Note: the PDK is modified. The flow below ran on IHP SG13G2 with a modified .lib file, in which the cells' delays, pin capacitances and power were randomly rescaled. The results are therefore not those of the original IHP SG13G2. The other PDK files (.lef, .gds, wire RC) are unchanged.

===== src/rtl/alu_arbiter.sv =====
// rtl/alu_arbiter.sv - two-channel request arbiter in front of a shared combinational ALU
module alu_arbiter #(
    parameter int WIDTH     = 32,
    parameter int PRIO_MODE = 0
) (
    input  logic             clk,
    input  logic             rst,
    input  logic             req0_valid,
    output logic             req0_ready,
    input  logic [WIDTH-1:0] req0_a,
    input  logic [WIDTH-1:0] req0_b,
    input  logic [2:0]       req0_f,
    input  logic             req1_valid,
    output logic             req1_ready,
    input  logic [WIDTH-1:0] req1_a,
    input  logic [WIDTH-1:0] req1_b,
    input  logic [2:0]       req1_f,
    output logic [WIDTH-1:0] alu_a,
    output logic [WIDTH-1:0] alu_b,
    output logic [2:0]       alu_f,
    input  logic [WIDTH-1:0] alu_y,
    input  logic             alu_zero,
    output logic             rsp_valid,
    input  logic             rsp_ready,
    output logic             rsp_id,
    output logic [WIDTH-1:0] rsp_y,
    output logic             rsp_zero,
    output logic             busy
);
    typedef enum logic [1:0] {IDLE, EXEC, RESP} state_t;

    state_t           state_q, state_d;
    logic [WIDTH-1:0] alu_a_q, alu_a_d, alu_b_q, alu_b_d;
    logic [2:0]       alu_f_q, alu_f_d;
    logic             id_q, id_d;
    logic             last_grant_q, last_grant_d;
    logic             rsp_valid_q, rsp_valid_d;
    logic             rsp_id_q, rsp_id_d;
    logic [WIDTH-1:0] rsp_y_q, rsp_y_d;
    logic             rsp_zero_q, rsp_zero_d;
    logic             grant0, grant1;

    // On contention, round-robin favours whichever channel was not served last.
    always_comb begin
        grant0 = 1'b0;
        grant1 = 1'b0;
        if (req0_valid && req1_valid) begin
            if ((PRIO_MODE != 0) || last_grant_q) begin
                grant0 = 1'b1;
            end else begin
                grant1 = 1'b1;
            end
        end else begin
            grant0 = req0_valid;
            grant1 = req1_valid;
        end
    end

    assign req0_ready = (state_q == IDLE) && grant0;
    assign req1_ready = (state_q == IDLE) && grant1;

    always_comb begin
        state_d      = state_q;
        alu_a_d      = alu_a_q;
        alu_b_d      = alu_b_q;
        alu_f_d      = alu_f_q;
        id_d         = id_q;
        last_grant_d = last_grant_q;
        rsp_valid_d  = rsp_valid_q;
        rsp_id_d     = rsp_id_q;
        rsp_y_d      = rsp_y_q;
        rsp_zero_d   = rsp_zero_q;
        case (state_q)
            IDLE: begin
                if (req0_ready) begin
                    alu_a_d      = req0_a;
                    alu_b_d      = req0_b;
                    alu_f_d      = req0_f;
                    id_d         = 1'b0;
                    last_grant_d = 1'b0;
                    state_d      = EXEC;
                end else if (req1_ready) begin
                    alu_a_d      = req1_a;
                    alu_b_d      = req1_b;
                    alu_f_d      = req1_f;
                    id_d         = 1'b1;
                    last_grant_d = 1'b1;
                    state_d      = EXEC;
                end
            end
            EXEC: begin
                rsp_y_d     = alu_y;
                rsp_zero_d  = alu_zero;
                rsp_id_d    = id_q;
                rsp_valid_d = 1'b1;
                state_d     = RESP;
            end
            RESP: begin
                if (rsp_ready) begin
                    rsp_valid_d = 1'b0;
                    state_d     = IDLE;
                end
            end
            default: state_d = IDLE;
        endcase
    end

    always_ff @(posedge clk or posedge rst) begin
        if (rst) begin
            state_q      <= IDLE;
            alu_a_q      <= '0;
            alu_b_q      <= '0;
            alu_f_q      <= 3'b000;
            id_q         <= 1'b0;
            last_grant_q <= 1'b1;
            rsp_valid_q  <= 1'b0;
            rsp_id_q     <= 1'b0;
            rsp_y_q      <= '0;
            rsp_zero_q   <= 1'b0;
        end else begin
            state_q      <= state_d;
            alu_a_q      <= alu_a_d;
            alu_b_q      <= alu_b_d;
            alu_f_q      <= alu_f_d;
            id_q         <= id_d;
            last_grant_q <= last_grant_d;
            rsp_valid_q  <= rsp_valid_d;
            rsp_id_q     <= rsp_id_d;
            rsp_y_q      <= rsp_y_d;
            rsp_zero_q   <= rsp_zero_d;
        end
    end

    assign alu_a     = alu_a_q;
    assign alu_b     = alu_b_q;
    assign alu_f     = alu_f_q;
    assign rsp_valid = rsp_valid_q;
    assign rsp_id    = rsp_id_q;
    assign rsp_y     = rsp_y_q;
    assign rsp_zero  = rsp_zero_q;
    assign busy      = (state_q != IDLE);
endmodule


===== config.mk =====
export PLATFORM = ihp-sg13g2
export DESIGN_NAME = alu_arbiter
export DESIGN_NICKNAME = d
export VERILOG_FILES = /design/src/rtl/alu_arbiter.sv
export SDC_FILE = /design/constraint.sdc
export NUM_CORES = 1
export LEC_CHECK = 0
export BUFFER_PORTS_ARGS = -buffer_cell sg13g2_buf_4
export CAP_MARGIN = 10
export CELL_PAD_IN_SITES_DETAIL_PLACEMENT = 1
export CELL_PAD_IN_SITES_GLOBAL_PLACEMENT = 2
export CORE_ASPECT_RATIO = 1.5
export CORE_MARGIN = 17
export CORE_UTILIZATION = 33
export DETAILED_ROUTE_END_ITERATION = 16
export LIB_FILES = /design/modified/sg13g2_stdcell_typ_1p20V_25C.lib
export PLACE_DENSITY_LB_ADDON = 0.12
export SLEW_MARGIN = 20
export SYNTH_ARGS = -nofsm -noshare
export SYNTH_HDL_FRONTEND = slang
export SYNTH_SLANG_ARGS = --single-unit
export TNS_END_PERCENT = 5

===== constraint.sdc =====
create_clock -name clk -period 5.87 [get_ports clk]
set_input_delay 0.8805 -clock clk [delete_from_list [all_inputs] [get_ports clk]]
set_output_delay 0.8805 -clock clk [all_outputs]
set_load 0.05 [all_outputs]

===== ihp-sg13g2_excerpts/config.mk =====
# Excerpt of ihp-sg13g2/config.mk
# The design's config.mk overrides what is set with ?=.
export DONT_USE_CELLS += \
sg13g2_lgcp_1 \
sg13g2_sighold \
sg13g2_slgcp_1 \
sg13g2_dfrbp_2
export IO_PLACER_V ?= Metal2
export IO_PLACER_H ?= Metal3
export MIN_ROUTING_LAYER    ?= Metal2
export MAX_ROUTING_LAYER    ?= Metal5

===== ihp-sg13g2_excerpts/tech.lef =====
# Excerpt of ihp-sg13g2/lef/sg13g2_tech.lef
LAYER Metal1
  TYPE ROUTING ;
  DIRECTION HORIZONTAL ;
  PITCH 0.42 ;
  WIDTH 0.16 ;
END Metal1
LAYER Metal2
  TYPE ROUTING ;
  DIRECTION VERTICAL ;
  PITCH 0.48 ;
  WIDTH 0.20 ;
END Metal2
LAYER Metal3
  TYPE ROUTING ;
  DIRECTION HORIZONTAL ;
  PITCH 0.42 ;
  WIDTH 0.20 ;
END Metal3
LAYER Metal4
  TYPE ROUTING ;
  DIRECTION VERTICAL ;
  PITCH 0.48 ;
  WIDTH 0.20 ;
END Metal4
LAYER Metal5
  TYPE ROUTING ;
  DIRECTION HORIZONTAL ;
  PITCH 0.42 ;
  WIDTH 0.20 ;
END Metal5
# Excerpt of ihp-sg13g2/lef/sg13g2_stdcell.lef
SITE CoreSite
  CLASS CORE ;
  SIZE 0.48 BY 3.78 ;
END CoreSite

===== ihp-sg13g2_excerpts/setRC.tcl =====
# Excerpt of ihp-sg13g2/setRC.tcl
# Resistance in kohm and capacitance in pF, per um of wire. Final timing uses extracted values instead.
set_layer_rc -layer Metal2 -resistance 2.53519E-03 -capacitance 1.69121E-04
set_layer_rc -layer Metal3 -resistance 1.54329E-03 -capacitance 1.82832E-04
set_layer_rc -layer Metal4 -resistance 6.31424E-04 -capacitance 1.66454E-04
set_layer_rc -layer Metal5 -resistance 6.84051E-04 -capacitance 8.57431E-05
set_wire_rc -signal -resistance 2.07259E-03 -capacitance 1.73072E-04
set_wire_rc -clock -resistance 2.48603E-03 -capacitance 1.44812E-04

===== ihp-sg13g2_excerpts/modified/cells.lib =====
/* modified .lib (not the original values) */
/* Excerpt of the modified library that the flow read. It holds, for a selection of cell families,
   the type with the most instances after synthesis of the first run. It also covers part of the
   worst setup path after layout of the first run. Some of that path's arcs have their delay table,
   with only the index points near the path's slews and loads. The other tables are samples, cut to
   their first index points. Other cells, attributes and tables are omitted. */
/* /design/modified/sg13g2_stdcell_typ_1p20V_25C.lib (modified) */
library (sg13g2_stdcell_typ_1p20V_25C) {
  delay_model : table_lookup;
  capacitive_load_unit (1,pf);
  leakage_power_unit : "1pW";
  time_unit : "1ns";
  voltage_unit : "1V";
  nom_voltage : 1.2;
  power_lut_template (POWER_7x7ds1) {
    variable_1 : input_transition_time;
    variable_2 : total_output_net_capacitance;
  }
  lu_table_template (TIMING_DELAY_7x7ds1) {
    variable_1 : input_net_transition;
    variable_2 : total_output_net_capacitance;
  }
  power_lut_template (passive_POWER_7x1ds1) {
    variable_1 : input_transition_time;
  }
  cell (sg13g2_a21oi_1) {
    area : 9.072;
    cell_leakage_power : 137.372;
    pin (Y) {
      direction : "output";
      function : "!((A1*A2)+B1)";
      max_capacitance : 0.3;
      timing () {
        related_pin : "A1";
        timing_sense : negative_unate;
        timing_type : combinational;
        cell_rise (TIMING_DELAY_7x7ds1) {
          index_1 ("0.0186, 0.0966, 0.174");
          index_2 ("0.001, 0.0234");
          values ( \
            "0.0408119, 0.155472", \
            "0.0632036, 0.183711", \
            "0.0754608, 0.207453" \
          );
        }
      }
    }
    pin (A1) {
      direction : "input";
      capacitance : 0.00316462;
      rise_capacitance : 0.00313522;
      fall_capacitance : 0.00319402;
    }
    pin (A2) {
      direction : "input";
      capacitance : 0.00320196;
      rise_capacitance : 0.00325061;
      fall_capacitance : 0.00315332;
    }
    pin (B1) {
      direction : "input";
      capacitance : 0.0030222;
      rise_capacitance : 0.00309624;
      fall_capacitance : 0.00294818;
    }
  }
  cell (sg13g2_and3_1) {
    area : 12.7008;
    cell_leakage_power : 284.524;
    pin (X) {
      direction : "output";
      function : "(A*B*C)";
      max_capacitance : 0.3;
      timing () {
        related_pin : "A";
        timing_sense : positive_unate;
        timing_type : combinational;
        cell_rise (TIMING_DELAY_7x7ds1) {
          index_1 ("0.0186, 0.0966, 0.174");
          index_2 ("0.001, 0.0234, 0.039");
          values ( \
            "0.0961934, 0.177094, 0.224134", \
            "0.130219, 0.211665, 0.259014", \
            "0.154988, 0.238077, 0.285449" \
          );
        }
      }
    }
    pin (A) {
      direction : "input";
      capacitance : 0.00228215;
      rise_capacitance : 0.00227574;
      fall_capacitance : 0.00228855;
    }
    pin (B) {
      direction : "input";
      capacitance : 0.00226297;
      rise_capacitance : 0.00230088;
      fall_capacitance : 0.00222506;
    }
    pin (C) {
      direction : "input";
      capacitance : 0.00227023;
      rise_capacitance : 0.00231895;
      fall_capacitance : 0.00222151;
    }
  }
  cell (sg13g2_buf_1) {
    area : 7.2576;
    pin (X) {
      direction : "output";
      function : "A";
      max_capacitance : 0.3;
      timing () {
        related_pin : "A";
        timing_sense : positive_unate;
        timing_type : combinational;
        cell_rise (TIMING_DELAY_7x7ds1) {
          index_1 ("0.0186, 0.0966, 0.174, 0.3294");
          index_2 ("0.001, 0.0234, 0.039, 0.0648");
          values ( \
            "0.0715693, 0.166054, 0.228803, 0.332379", \
            "0.119483, 0.214888, 0.27774, 0.381154", \
            "0.149455, 0.245922, 0.308654, 0.412242", \
            "0.191388, 0.291894, 0.354508, 0.457628" \
          );
        }
      }
    }
    pin (A) {
      direction : "input";
      capacitance : 0.00230866;
      rise_capacitance : 0.00233858;
      fall_capacitance : 0.00227873;
    }
  }
  cell (sg13g2_buf_2) {
    area : 9.072;
    cell_leakage_power : 265.056;
    pin (X) {
      direction : "output";
      function : "A";
      max_capacitance : 0.6;
    }
    pin (A) {
      direction : "input";
      capacitance : 0.00267165;
      rise_capacitance : 0.00271626;
      fall_capacitance : 0.00262703;
    }
  }
  cell (sg13g2_buf_4) {
    area : 14.5152;
    pin (X) {
      direction : "output";
      function : "A";
      max_capacitance : 1.2;
      timing () {
        related_pin : "A";
        timing_sense : positive_unate;
        timing_type : combinational;
        cell_rise (TIMING_DELAY_7x7ds1) {
          index_1 ("0.0186, 0.0966");
          index_2 ("0.001, 0.0936, 0.156");
          values ( \
            "0.102042, 0.21092, 0.274311", \
            "0.162089, 0.27267, 0.335732" \
          );
        }
      }
    }
    pin (A) {
      direction : "input";
      capacitance : 0.00377619;
      rise_capacitance : 0.00393638;
      fall_capacitance : 0.00361601;
    }
  }
  cell (sg13g2_dfrbpq_1) {
    area : 48.9888;
    cell_leakage_power : 587.093;
    pin (Q) {
      direction : "output";
      function : "IQ";
      max_capacitance : 0.3;
      timing () {
        related_pin : "CLK";
        timing_sense : non_unate;
        timing_type : rising_edge;
        cell_fall (TIMING_DELAY_7x7ds1) {
          index_1 ("0.0186, 0.0966");
          index_2 ("0.0234, 0.039, 0.0648");
          values ( \
            "0.273945, 0.319288, 0.394125", \
            "0.323377, 0.3689, 0.443698" \
          );
        }
      }
    }
    pin (CLK) {
      direction : "input";
      capacitance : 0.00288047;
      rise_capacitance : 0.00308812;
      fall_capacitance : 0.0026382;
      internal_power () {
        rise_power (passive_POWER_7x1ds1) {
          index_1 ("0.0186, 0.0966, 0.174");
          values ( \
            "0.0186691, 0.0180162, 0.0180609" \
          );
        }
      }
    }
    pin (D) {
      direction : "input";
      capacitance : 0.0014764;
      rise_capacitance : 0.00146591;
      fall_capacitance : 0.00148691;
    }
    pin (RESET_B) {
      direction : "input";
      capacitance : 0.00529013;
      rise_capacitance : 0.00530045;
      fall_capacitance : 0.00528152;
    }
    ff (IQ,IQN) {
      clear : "RESET_B'";
      clocked_on : "CLK";
      next_state : "D";
    }
  }
  cell (sg13g2_inv_1) {
    area : 5.4432;
    cell_leakage_power : 73.7137;
    pin (Y) {
      direction : "output";
      function : "!(A)";
      max_capacitance : 0.3;
      timing () {
        related_pin : "A";
        timing_sense : negative_unate;
        timing_type : combinational;
        cell_rise (TIMING_DELAY_7x7ds1) {
          index_1 ("0.0966, 0.174, 0.3294");
          index_2 ("0.001, 0.0234, 0.039");
          values ( \
            "0.0362484, 0.115915, 0.156831", \
            "0.045008, 0.146537, 0.192226", \
            "0.0559195, 0.193909, 0.251537" \
          );
        }
      }
    }
    pin (A) {
      direction : "input";
      capacitance : 0.00298215;
      rise_capacitance : 0.00303597;
      fall_capacitance : 0.00292834;
    }
  }
  cell (sg13g2_mux2_1) {
    area : 18.144;
    cell_leakage_power : 527.165;
    pin (X) {
      direction : "output";
      function : "(!S*A0)+(S*A1)";
      max_capacitance : 0.3;
      timing () {
        related_pin : "A0";
        timing_sense : positive_unate;
        timing_type : combinational;
        cell_rise (TIMING_DELAY_7x7ds1) {
          index_1 ("0.0186, 0.0966");
          index_2 ("0.001, 0.0234");
          values ( \
            "0.0917597, 0.173782", \
            "0.133007, 0.215416" \
          );
        }
      }
    }
    pin (A0) {
      direction : "input";
      capacitance : 0.00328105;
      rise_capacitance : 0.00333115;
      fall_capacitance : 0.00323093;
    }
    pin (A1) {
      direction : "input";
      capacitance : 0.00340384;
      rise_capacitance : 0.00345374;
      fall_capacitance : 0.00335394;
    }
    pin (S) {
      direction : "input";
      capacitance : 0.00595937;
      rise_capacitance : 0.00601398;
      fall_capacitance : 0.00590476;
    }
  }
  cell (sg13g2_nand3_1) {
    area : 9.072;
    pin (Y) {
      direction : "output";
      function : "!(A*B*C)";
      max_capacitance : 0.3;
      timing () {
        related_pin : "C";
        timing_sense : negative_unate;
        timing_type : combinational;
        cell_fall (TIMING_DELAY_7x7ds1) {
          index_1 ("0.0966, 0.174, 0.3294");
          index_2 ("0.001, 0.0234");
          values ( \
            "0.0986426, 0.266278", \
            "0.118868, 0.297718", \
            "0.146666, 0.351561" \
          );
        }
      }
    }
    pin (A) {
      direction : "input";
      capacitance : 0.00331174;
      rise_capacitance : 0.0033531;
      fall_capacitance : 0.00327037;
    }
    pin (B) {
      direction : "input";
      capacitance : 0.00346091;
      rise_capacitance : 0.00358215;
      fall_capacitance : 0.00333968;
    }
    pin (C) {
      direction : "input";
      capacitance : 0.00342605;
      rise_capacitance : 0.00356529;
      fall_capacitance : 0.0032868;
    }
  }
  cell (sg13g2_nand4_1) {
    area : 10.8864;
    cell_leakage_power : 197.795;
    pin (Y) {
      direction : "output";
      function : "!(A*B*C*D)";
      max_capacitance : 0.3;
      internal_power () {
        related_pin : "D";
        rise_power (POWER_7x7ds1) {
          index_1 ("0.0186, 0.0966");
          index_2 ("0.001, 0.0234, 0.039");
          values ( \
            "0.00329641, 0.00324346, 0.00323969", \
            "0.00301084, 0.00312596, 0.00305394" \
          );
        }
      }
    }
    pin (A) {
      direction : "input";
      capacitance : 0.00330168;
      rise_capacitance : 0.00333784;
      fall_capacitance : 0.00326552;
    }
    pin (B) {
      direction : "input";
      capacitance : 0.00346189;
      rise_capacitance : 0.00357303;
      fall_capacitance : 0.00335074;
    }
    pin (C) {
      direction : "input";
      capacitance : 0.00348343;
      rise_capacitance : 0.00360918;
      fall_capacitance : 0.00335768;
    }
    pin (D) {
      direction : "input";
      capacitance : 0.00344924;
      rise_capacitance : 0.00358946;
      fall_capacitance : 0.00330903;
    }
  }
  cell (sg13g2_nor2_2) {
    area : 10.8864;
    cell_leakage_power : 245.474;
    pin (Y) {
      direction : "output";
      function : "!(A+B)";
      max_capacitance : 0.3;
      timing () {
        related_pin : "B";
        timing_sense : negative_unate;
        timing_type : combinational;
        cell_rise (TIMING_DELAY_7x7ds1) {
          index_1 ("0.0186, 0.0966, 0.174");
          index_2 ("0.001, 0.0234, 0.039");
          values ( \
            "0.0298185, 0.0953445, 0.139176", \
            "0.0495215, 0.127912, 0.172728", \
            "0.0596602, 0.155148, 0.203928" \
          );
        }
      }
    }
    pin (A) {
      direction : "input";
      capacitance : 0.00609349;
      rise_capacitance : 0.00604548;
      fall_capacitance : 0.00614149;
    }
    pin (B) {
      direction : "input";
      capacitance : 0.00588454;
      rise_capacitance : 0.00603868;
      fall_capacitance : 0.00573039;
    }
  }
  cell (sg13g2_o21ai_1) {
    area : 9.072;
    cell_leakage_power : 149.435;
    pin (Y) {
      direction : "output";
      function : "!((A1+A2)*B1)";
      max_capacitance : 0.3;
      timing () {
        related_pin : "A1";
        timing_sense : negative_unate;
        timing_type : combinational;
        cell_rise (TIMING_DELAY_7x7ds1) {
          index_1 ("0.0186, 0.0966");
          index_2 ("0.001, 0.0234, 0.039");
          values ( \
            "0.0782046, 0.261644, 0.387251", \
            "0.111558, 0.299557, 0.425496" \
          );
        }
      }
      internal_power () {
        related_pin : "B1";
        rise_power (POWER_7x7ds1) {
          index_1 ("0.0186, 0.0966");
          index_2 ("0.001, 0.0234");
          values ( \
            "0.0022785, 0.00296946", \
            "0.00207216, 0.00265191" \
          );
        }
      }
    }
    pin (A1) {
      direction : "input";
      capacitance : 0.00276467;
      rise_capacitance : 0.00284063;
      fall_capacitance : 0.00268871;
    }
    pin (A2) {
      direction : "input";
      capacitance : 0.00273929;
      rise_capacitance : 0.00289258;
      fall_capacitance : 0.002586;
    }
    pin (B1) {
      direction : "input";
      capacitance : 0.0026319;
      rise_capacitance : 0.00270569;
      fall_capacitance : 0.0025581;
    }
  }
  cell (sg13g2_or2_1) {
    area : 9.072;
    cell_leakage_power : 176.938;
    pin (X) {
      direction : "output";
      function : "(A+B)";
      max_capacitance : 0.3;
      timing () {
        related_pin : "A";
        timing_sense : positive_unate;
        timing_type : combinational;
        cell_rise (TIMING_DELAY_7x7ds1) {
          index_1 ("0.0186, 0.0966");
          index_2 ("0.001, 0.0234, 0.039");
          values ( \
            "0.0501664, 0.108883, 0.147539", \
            "0.0832421, 0.142425, 0.181127" \
          );
        }
      }
    }
    pin (A) {
      direction : "input";
      capacitance : 0.00214781;
      rise_capacitance : 0.00213959;
      fall_capacitance : 0.00215603;
    }
    pin (B) {
      direction : "input";
      capacitance : 0.00199849;
      rise_capacitance : 0.0020436;
      fall_capacitance : 0.00195338;
    }
  }
}

The following results are with the modified .lib, not the original.
-- Word level (Yosys, flattened, before mapping)
Index checks and enable logic that the tools add are counted.
- bits in registers: 106
- output and inout bits: 105
- input bits: 172
- eq/ne operators: 4
- reductions and logical operators: 10
- multiplexer cells: 18
- operator list (kind ; count):
    32-bit 2-to-1 mux ; 4
    1-bit 2-to-1 mux ; 7
    2-bit 2-to-1 mux ; 3
    3-bit 2-to-1 mux ; 2
    2-bit case mux with 3 select lines ; 1
    2-bit AND reduction ; 3
    2-bit nonzero test ; 3
    1-bit logical AND ; 3
    3-bit inequality test, second input constant ; 1
    2-bit by 1-bit == test with 1-bit output, second input constant ; 1
    2-bit == test, second input constant ; 1
    2-bit zero test ; 1
    2-bit inequality test, second input constant ; 1
    1-bit case mux with 2 select lines ; 1

-- Logic depth before layout (Yosys ltp)
Gate-level depths: netlist of the first run.
- depth after elaboration: 6
- gate-level depth with buffers: 7
- gate-level depth less buffers: 4

-- Worst setup path after synthesis of the first run
No wires, ideal clock.
- kind: input-to-output
- start: in req0_valid
- end: out req1_ready
- path buffers: 3
- data required time: 4.990 ns
- setup slack: 3.447 ns
- stages: 5
- arrival time: 1.542 ns
- cell sequence: buf_8 -> nand2b_2 -> buf_8 -> buf_8 -> and3_1
- cells in the longest elaborated chain, start to end: 3
- ends and longest elaborated chain (element ; line ; text):
    from (decl) ; 8 ; input logic req0_valid,
    1-bit logical AND ; 47 ; if (req0_valid && req1_valid) begin
    1-bit 2-to-1 mux ; 47 ;
    1-bit logical AND ; 60 ; assign req1_ready = (state_q == IDLE) && grant1;
    to (decl) ; 14 ; output logic req1_ready,
Every way passes these cells.

-- Final worst setup path of the first run
- start: reg state_q[1]
- end: out req0_ready
- cells in the longest elaborated chain, start to end: 2
- ends and longest elaborated chain (element ; line ; text):
    from (decl) ; 32 ; state_t state_q, state_d;
    from (signal assigned) ; 121 ; state_q <= state_d;
    2-bit zero test ; 59 ; assign req0_ready = (state_q == IDLE) && grant0;
    1-bit logical AND ; 59 ;
    to (decl) ; 9 ; output logic req0_ready,
Every way passes these cells.

-- The excerpt's cells in the synthesized netlist of the first run
- cells by type (cell type ; count ; total area (um^2)):
    nand4_1 ; 134 ; 1458.8
    dfrbpq_1 ; 106 ; 5192.8
    nand3_1 ; 68 ; 616.9
    o21ai_1 ; 68 ; 616.9
    mux2_1 ; 34 ; 616.9
    buf_2 ; 25 ; 226.8
    buf_1 ; 13 ; 94.3
    buf_4 ; 10 ; 145.2
    inv_1 ; 5 ; 27.2
    nor2_2 ; 2 ; 21.8
    a21oi_1 ; 2 ; 18.1
    and3_1 ; 1 ; 12.7
    or2_1 ; 1 ; 9.1
    other types (10) ; 25 ; 500.8
    all cells ; 494 ; 9558.3

-- Slew, load and delay along the final worst setup path of the first run
Loads are pin plus wire capacitance. Wire resistance can move a delay away from a plain table lookup.
- kind: reg-to-output
- launch clock arrival: 0.4633 ns
- arc by arc (cell type ; timing arc ; edges ; wire delay to the input (ns) ; slew at the input (ns) ; load capacitance (pF) ; cell delay (ns) ; output arrival (ns)):
    dfrbpq_1 ; CLK -> Q ; rise -> fall ; 0.0000 ; 0.0496 ; 0.0251 ; 0.2983 ; 0.7616
    nor2_2 ; B -> Y ; fall -> rise ; 0.0002 ; 0.1082 ; 0.0174 ; 0.1100 ; 0.8718
    buf_1 ; A -> X ; rise -> rise ; 0.0003 ; 0.0949 ; 0.0378 ; 0.2714 ; 1.1435
    buf_1 ; A -> X ; rise -> rise ; 0.0002 ; 0.2294 ; 0.0532 ; 0.3806 ; 1.5243
    nand3_1 ; C -> Y ; rise -> fall ; 0.0004 ; 0.3192 ; 0.0234 ; 0.3471 ; 1.8719
    inv_1 ; A -> Y ; fall -> rise ; 0.0007 ; 0.2731 ; 0.0046 ; 0.0718 ; 1.9443
    buf_4 ; A -> X ; rise -> rise ; 0.0000 ; 0.0602 ; 0.0601 ; 0.2027 ; 2.1471
- arrival time: 2.1493 ns
- data required time: 4.9895 ns
- setup slack: 2.8402 ns

The following results are with the modified .lib, not the original.
==> metrics.yaml, run 1 <==
worst_setup_path:
  path_class: "reg -> out"
  crit_required_ns: 4.99
  crit_slowest_cell: "buf_1"
  worstPathMaxFanout: 8
  r2r_cells: 9
  cp.arrival_ns: 2.15
  worstPathCellList: "nor2_2, buf_1, buf_1, nand3_1, inv_1, buf_4"
  cpMostUsedCell: "buf_1"
  critPathCaptureType: "output pin"
  crit_path_start_kind: "flop"
  reg2reg_setup_slack_ns: 3.23
  max_stage_delay_ns: 0.38
global_route:
  grt_max_degree: 17
  track_usage: 0.0988
  overflow: 0
  grt_antenna_before_repair: 0
  grt_pass1_vias: 5762
  grt_pass1_wl_um: 45900
yosys:
  synth_cells: 494
  synth_top_area_share: 0.543
  synthesis.area_um2: 9560
  yosys-top-cells-count: "134 x nand4_1, 106 x dfrbpq_1, 68 x nand3_1, 68 x o21ai_1, 34 x mux2_1"
  synth-warning-count: 1
  synth.most_common_cell: "nand4_1"
  syn_area_per_cell_um2: 19.3
  synth_cell_type_count: 23
  yosys.area.top_type: "dfrbpq_1"
  synth_flop_cell: "dfrbpq_1"
  yosysSeqAreaShare: 0.543
  synth_nets: 666
  ys_ff_latch: 106
  synth.area.top_cells: "dfrbpq_1 54%, nand4_1 15%, mux2_1 6.5%"
sta:
  finalCritPeriodShare: 0.516
  worstMarginPinSlew_ns: 0.407
  rsz0062_at_grt: "no"
  hold_violations: 0
  fin_ws_ns: 2.84
  drv_fanout: 1
  fin_crit_ns: 3.03
  hold_slack_ns: 0.404
  max-slew-margin-rel: 0.838
  report.final.slew_viol_count: 0
  fin_tns_setup_ns: 0
  timing.fmax_ghz: 0.330
  setup_viol: 0
  clock-skew-final_ns: 0.0173
place:
  gp_congestion: 0.587
  place.port_buffers: 276
  dpl_worst_slack_ns: 2.81
  dp_hpwl_um: 25800
  dp.cells: 809
finish:
  area_delta_synth_final_pct: 48.7
  n_antenna_cell: 0
  finalNonFillerCells: 832
  finish.net_count: 1000
  fill_cells: 1839
  layout-drive-gt1-share: 0.358
clocking:
  clk_latency_ns: 0.46
  hold_buffers: 0
  cts_resized: 0
  cts.clk_slew.worst_paths_ns: 0.05
  cts_setup_buffers: 0
  htreeDepth: 4
  numClockSinks: 106
  cts_buffer_depth: 2
  cts_made_buffers: 17
  root_buffer: "buf_8"
  cts_tree: "done"
floorplanning:
  dieWidth_um: 173
  start_util: 0.339
  dieArea_um2: 41900
  tap_cells: 0
  die_h_um: 242
  core_um2: 28200
  rows: 54
  ios: 277
power_and_ir_drop:
  pwr-share-clk: 0.153
  power_density_nw_per_um2: 383
  switching_power_mw: 1.47
  switching_share: 0.270
  leakage_nw: 1660
  power_mw: 5.44
  peakVddDrop_mv: 2.90
  seqPwrFrac: 0.481
  pwr-share-comb: 0.366
  p_int_mw: 3.97
job:
  drv_cap: 0
detailed_routing:
  routed_wl_um: 30400
  vias_per_cell: 6.38
  wl_per_cell_um: 36.6
  ant_nets: 0
  vias: 5310
  drc: 0
  drt-initial-drc-count: 405
  firstDrtPassIters: 5
run_status:
  violations: "fanout limit"
  outcome: "finished with violations"
worst_hold_path:
  hold_class: "reg -> reg"
  hold_depth: 1
## worst max-delay path, delay by kind of cell (launching register included)
| family | cells | cell delay (ns) |
|---|---|---|
| buffers and inverters | 4 | 0.92 |
| DFF | 1 | 0.30 |
| and+or+nand+nor | 2 | 0.46 |
## layout by cell type (no fill, tap or decap), drive strengths merged, types with 2 or more instances in the layout
master	instances
a21oi	2
buf	397
dfrbpq	106
inv	12
mux2	34
nand2	2
nand3	68
nand4	134
nor2	3
o21ai	68
## power groups by stage
stage	clock, mW	combinational, mW	sequential, mW
after global routing	0.868	2.11	2.65
after global placement	0	1.98	2.63
final	0.833	1.99	2.62
after detailed placement	0	2.00	2.64
after CTS	0.842	2.01	2.62
after floorplan	0	0.749	3.15
## worst paths after layout
path | start | endpoint
setup / recovery | state_q[1] | req0_ready
hold / removal | id_q | id_q
setup reg to reg | state_q[1] | alu_f[1]
hold reg to reg | id_q | id_q
max in group asynchronous | rst | alu_b[23]
min in group asynchronous | rst | rsp_y[31]
## per-stage QoR
| step | util | cell area, µm² |
|---|---|---|
| final | 0.504 | 14200 |
| after global routing | 0.504 | 14200 |
| after CTS | 0.504 | 14200 |
| after detailed placement | 0.476 | 13400 |
| after global placement | 0.476 | 13400 |
| after floorplan | - | 9560 |
## final cells by class
cell class	count	area, µm²	share of cell area
multi-input cells	317	3440	0.242
clock inverters	6	32.7	0.00230
inverters	6	34.5	0.00243
repair buffers	380	4760	0.335
clock buffers	17	749	0.0527
flip-flops and latches	106	5190	0.365
## flip-flops by register name, summed over array words and instances, names as in the netlist
name and count:
alu_a 32, alu_b 32, rsp_y 32, alu_f 3, state_q 2, id_q 1, last_grant_q 1, rsp_id 1
rsp_valid 1, rsp_zero 1
## routing by layer
metal / GRT usage / wire length, µm / vias to the layer above
Metal1: - / - / 2646
Metal2: 0.252 / 15800 / 2566
Metal3: 0.154 / 14100 / 98
Metal4: 0.00218 / 597 / 0
Metal5: 0 / 0 / -
## logic make-up (layout without fill, tap and decap cells)
kind of cell | after synthesis | in the layout | share of synthesized area
simple gates | 212 | 212 | 0.228
flops | 106 | 106 | 0.543
compound gates | 71 | 71 | 0.0678
buf+inv | 71 | 409 | 0.0966
mux | 34 | 34 | 0.0645
No activity file was read; power rests on OpenSTA's default activity.
==> run 2, diff against run 1 <==
Settings changed: CORE_UTILIZATION 33 to 27.
Clock period 5.87 ns to 2.68 ns, I/O delays scaled along.
The following results are with the modified .lib, not the original.
==> run 2 against run 1 <==
The flow still finishes with violations (fanout limit). Register-to-register slack got worse by 2.5 ns. Sequential share of layout area down 0.40 points. Via count down 0.58%. Sequential power rose by 120%. Highest routed layer unchanged.
==> metrics.yaml, run 2 (synthesis gave the netlist of run 1 again) <==
sta:
  fin_tns_setup_ns: 0
  setup_viol: 0
  rsz0062_at_grt: "no"
  timing.fmax_ghz: 0.492
  drv_fanout: 1
  finalCritPeriodShare: 0.759
  hold_violations: 0
  fin_ws_ns: 0.647
  max-slew-margin-rel: 0.822
  report.final.slew_viol_count: 0
  clock-skew-final_ns: 0.00406
  fin_crit_ns: 2.03
  worstMarginPinSlew_ns: 0.446
detailed_routing:
  drc: 0
  ant_nets: 0
  vias: 5279
  firstDrtPassIters: 4
  routed_wl_um: 31900
  drt-initial-drc-count: 286
  wl_per_cell_um: 37.4
  vias_per_cell: 6.20
clocking:
  cts_made_buffers: 17
  cts_setup_buffers: 0
  root_buffer: "buf_8"
  cts_buffer_depth: 2
  numClockSinks: 106
  clk_latency_ns: 0.45
  cts_tree: "done"
  cts.clk_slew.worst_paths_ns: 0.05
  hold_buffers: 0
  htreeDepth: 4
  cts_resized: 0
power_and_ir_drop:
  power_density_nw_per_um2: 835
  leakage_nw: 2410
  power_mw: 12.0
  pwr-share-comb: 0.369
  peakVddDrop_mv: 31.7
  seqPwrFrac: 0.478
  switching_power_mw: 3.25
  p_int_mw: 8.75
  pwr-share-clk: 0.153
  switching_share: 0.271
global_route:
  grt_pass1_wl_um: 47600
  grt_max_degree: 17
  overflow: 0
  grt_antenna_before_repair: 0
  track_usage: 0.0867
  grt_pass1_vias: 5929
place:
  dp_hpwl_um: 26900
  gp_congestion: 0.605
  place.port_buffers: 276
  dpl_worst_slack_ns: 0.718
worst_setup_path:
  crit_required_ns: 2.28
  critPathCaptureType: "output pin"
  critPathBufInv: 3
  max_stage_delay_ns: 0.29
  cp.arrival_ns: 1.63
  path_class: "reg -> out"
  crit_slowest_cell: "dfrbpq_1"
  crit_path_start_kind: "flop"
  worstPathMaxFanout: 8
  crit_family: "buffers and inverters"
  worstPathCellList: "nor2_2, inv_2, buf_1, buf_4"
floorplanning:
  die_h_um: 264
  dieWidth_um: 188
  start_util: 0.275
  dieArea_um2: 49600
  tap_cells: 0
  ios: 277
  core_um2: 34700
  rows: 60
finish:
  layout.cells.most_common: "buf_4"
  area_delta_synth_final_pct: 50.3
  finish.net_count: 1020
  fill_cells: 2385
  fin_util: 0.414
  final_cell_mix: "276 x buf_4, 134 x nand4_1, 118 x buf_1"
  n_antenna_cell: 0
  layout-drive-gt1-share: 0.357
run_status:
  outcome: "finished with violations"
  violations: "fanout limit"
job:
  drv_cap: 0
worst_hold_path:
  hold_class: "in -> reg"
## run 2: worst reg2reg max path: cells and delay by family (launching register included)
family	cells	stage delay [ns]
DFF	1	0.29
and+or+nand+nor	3	0.59
buffers and inverters	3	0.84
## run 2: power groups by stage
stage	registers, mW	clock network, mW	logic, mW
finish	5.74	1.84	4.43
global route	5.80	1.95	4.71
CTS	5.75	1.88	4.48
detailed placement	5.80	0	4.47
global placement	5.78	0	4.41
floorplan	6.90	0	1.64
## run 2: through the flow
stage / cell area (µm²) / instances / hold WS (ns)
floorplan: 9560 / 494 / 0.345
global placement: 13600 / 829 / 0.357
detailed placement: 13600 / 829 / 0.369
CTS: 14400 / 852 / 0.160
global route: 14400 / 852 / 0.144
finish: 14400 / 852 / 0.194
## run 2: path summary, 6_finish.rpt
| path | startpoint | endpoint | slack [ns] | cells after the start |
|---|---|---|---|---|
| max reg2reg | state_q[1] | alu_a[17] | 0.77 | 6 |
| min | alu_y[15] | rsp_y[15] | 0.19 | 2 |
| max | state_q[1] | busy | 0.65 | 4 |
| max in group asynchronous | rst | alu_b[19] | 1.35 | 4 |
| min in group asynchronous | rst | alu_a[13] | 0.58 | 3 |
| min reg2reg | id_q | id_q | 0.38 | 1 |
## run 2: final cells by class
| cell class | instances | area (µm²) | share of cell area |
|---|---|---|---|
| Clock buffer | 17 | 749 | 0.0522 |
| Clock inverter | 6 | 32.7 | 0.00227 |
| Inverter | 6 | 34.5 | 0.00240 |
| Multi-Input combinational cell | 317 | 3440 | 0.240 |
| Sequential cell | 106 | 5190 | 0.361 |
| Timing Repair Buffer | 400 | 4920 | 0.342 |
## run 2: metal layers
metal	global-route usage	part of all wire	wire, µm
Metal5	0	0	0
Metal2	0.204	0.49	15500
Metal3	0.149	0.50	16100
Metal4	0	0.010	320
==> run 3, diff against run 2 <==
Clock period 2.68 ns to 1.7 ns, I/O delays scaled along.
The following results are with the modified .lib, not the original.
==> run 3 against run 2 <==
Largest cell class is now buffers. Final area is 3.3% higher. Non-clock buffer count grew 13. Sequential share of layout area shrank 1.1 points. Highest routed layer unchanged. Final cell count rose by 1.5%. Largest power group unchanged. Critical path depth grew 1. Sequential power grew 57%. The flow still finishes with violations (fanout limit). Via count rose by 0.97%. Die area unchanged. Global-route usage rose by 0.067 points.
==> metrics.yaml, run 3 (synthesis gave the netlist of run 1 again) <==
power_and_ir_drop:
  peakVddDrop_mv: 15.1
  power_density_nw_per_um2: 1320
  leakage_nw: 2370
sta:
  fin_ws_ns: 0.0646
  finalCritPeriodShare: 0.962
  fin_tns_setup_ns: 0
  max-slew-margin-rel: 0.850
  report.final.slew_viol_count: 0
  timing.fmax_ghz: 0.611
  setup_viol: 0
  fin_crit_ns: 1.64
  clock-skew-final_ns: 0.00438
  hold_violations: 0
  rsz0062_at_grt: "yes"
  worstMarginPinSlew_ns: 0.375
  drv_fanout: 1
clocking:
  root_buffer: "buf_8"
  numClockSinks: 106
  clk_latency_ns: 0.45
  cts_buffer_depth: 2
  hold_buffers: 0
  cts_tree: "done"
  cts.clk_slew.worst_paths_ns: 0.05
  htreeDepth: 4
  cts_made_buffers: 17
detailed_routing:
  vias_per_cell: 6.16
  wl_metal2_um: 16300
  wl_per_cell_um: 37.3
  vias: 5330
  routed_wl_um: 32300
  firstDrtPassIters: 4
  drt-initial-drc-count: 319
  metal3_length_um: 15700
  ant_nets: 0
  drc: 0
  route.metal4.wl_um: 318
finish:
  layout.cells.most_common: "buf_4"
  final_cell_mix: "281 x buf_4, 134 x nand4_1, 104 x dfrbpq_1"
  finish.net_count: 1033
  area_delta_synth_final_pct: 55.2
  n_antenna_cell: 0
  fill_cells: 2365
  layout-drive-gt1-share: 0.400
worst_hold_path:
  hold_depth: 2
  hold_class: "in -> reg"
floorplanning:
  ios: 277
  start_util: 0.275
  rows: 60
  die_h_um: 264
  tap_cells: 0
  core_um2: 34700
  dieArea_um2: 49600
  dieWidth_um: 188
worst_setup_path:
  cpMostUsedCell: "buf_8"
  crit_required_ns: 1.44
  cp.arrival_ns: 1.38
  r2r_cells: 7
  critPathCaptureType: "output pin"
  crit_path_start_kind: "flop"
  worstPathMaxFanout: 3
  crit_slowest_cell: "dfrbpq_2"
  path_class: "reg -> out"
  worstPathCellList: "nor2_2, buf_8, buf_16, and3_2, buf_8"
  max_stage_delay_ns: 0.26
global_route:
  track_usage: 0.0874
  grt_antenna_before_repair: 0
  grt_max_degree: 17
  overflow: 0
  grt_pass1_wl_um: 47800
  grt_pass1_vias: 6022
job:
  drv_cap: 0
place:
  gp_congestion: 0.603
  place.port_buffers: 276
  dp_hpwl_um: 26800
  dpl_worst_slack_ns: -0.112
run_status:
  outcome: "finished with violations"
  violations: "fanout limit"
[run 3: changes by cell type in the layout (fill, tap and decap cells not counted), moves of 2 or more]
cell / before / now
dfrbpq_1: 106 / 104
buf_8: 1 / 12
buf_4: 276 / 281
buf_16: 16 / 19
dfrbpq_2: 0 / 2
inv_1: 11 / 9
buf_1: 118 / 94
buf_2: 6 / 24
[run 3: power breakdown]
| part | switching, mW | total [mW] | internal (mW) |
|---|---|---|---|
| clock network | 0.794 | 2.91 | 2.11 |
| logic | 3.97 | 7.67 | 3.70 |
| registers | 0.470 | 9.02 | 8.55 |
| total | 5.23 | 19.6 | 14.4 |
[run 3: worst max-delay path: cells and delay by family (launching register included)]
| kind | cells | cell delay [ns] |
|---|---|---|
| DFF | 1 | 0.26 |
| buffers and inverters | 3 | 0.41 |
| and+or+nand+nor | 2 | 0.25 |
[run 3: what timing repair did]
item,CTS,global route
setup endpoints to repair,17,19
setup buffers,7,3
resized for setup,20,3
pin swaps,2,1
[run 3: final timing paths]
path,from,endpoint,slack [ns]
setup reg to reg,state_q[1],alu_a[7],0.08
hold / removal,alu_y[31],rsp_y[31],0.05
setup / recovery,state_q[1],req1_ready,0.06
max in group asynchronous,rst,alu_a[3],0.86
min in group asynchronous,rst,rsp_y[5],0.15
hold reg to reg,id_q,id_q,0.37
[run 3: per-stage QoR]
stage	instance area, µm²	util	power [mW]	hold slack, ns	instances
detailed placement	13900	0.399	16.5	0.362	833
finish	14800	0.427	19.6	0.0477	865
global placement	13800	0.399	16.4	0.355	832
floorplan	9560	-	13.4	0.345	494
CTS	14800	0.426	19.7	0.00997	863
global route	14800	0.427	20.3	0.00635	865
[run 3: final cells by class]
type | instances | area [µm²] | share of cell area
multi-input cells | 317 | 3440 | 0.232
inverters | 6 | 41.7 | 0.00281
repair buffers | 413 | 5370 | 0.362
clock buffers | 17 | 749 | 0.0505
flip-flops and latches | 106 | 5200 | 0.350
clock inverters | 6 | 32.7 | 0.00220
[run 3: metal layers]
layer,GRT usage,share of wire,up-vias
Metal5,0,0,-
Metal4,0,0.0099,0
Metal3,0.147,0.49,59
Metal2,0.209,0.50,2550
Metal1,-,-,2721
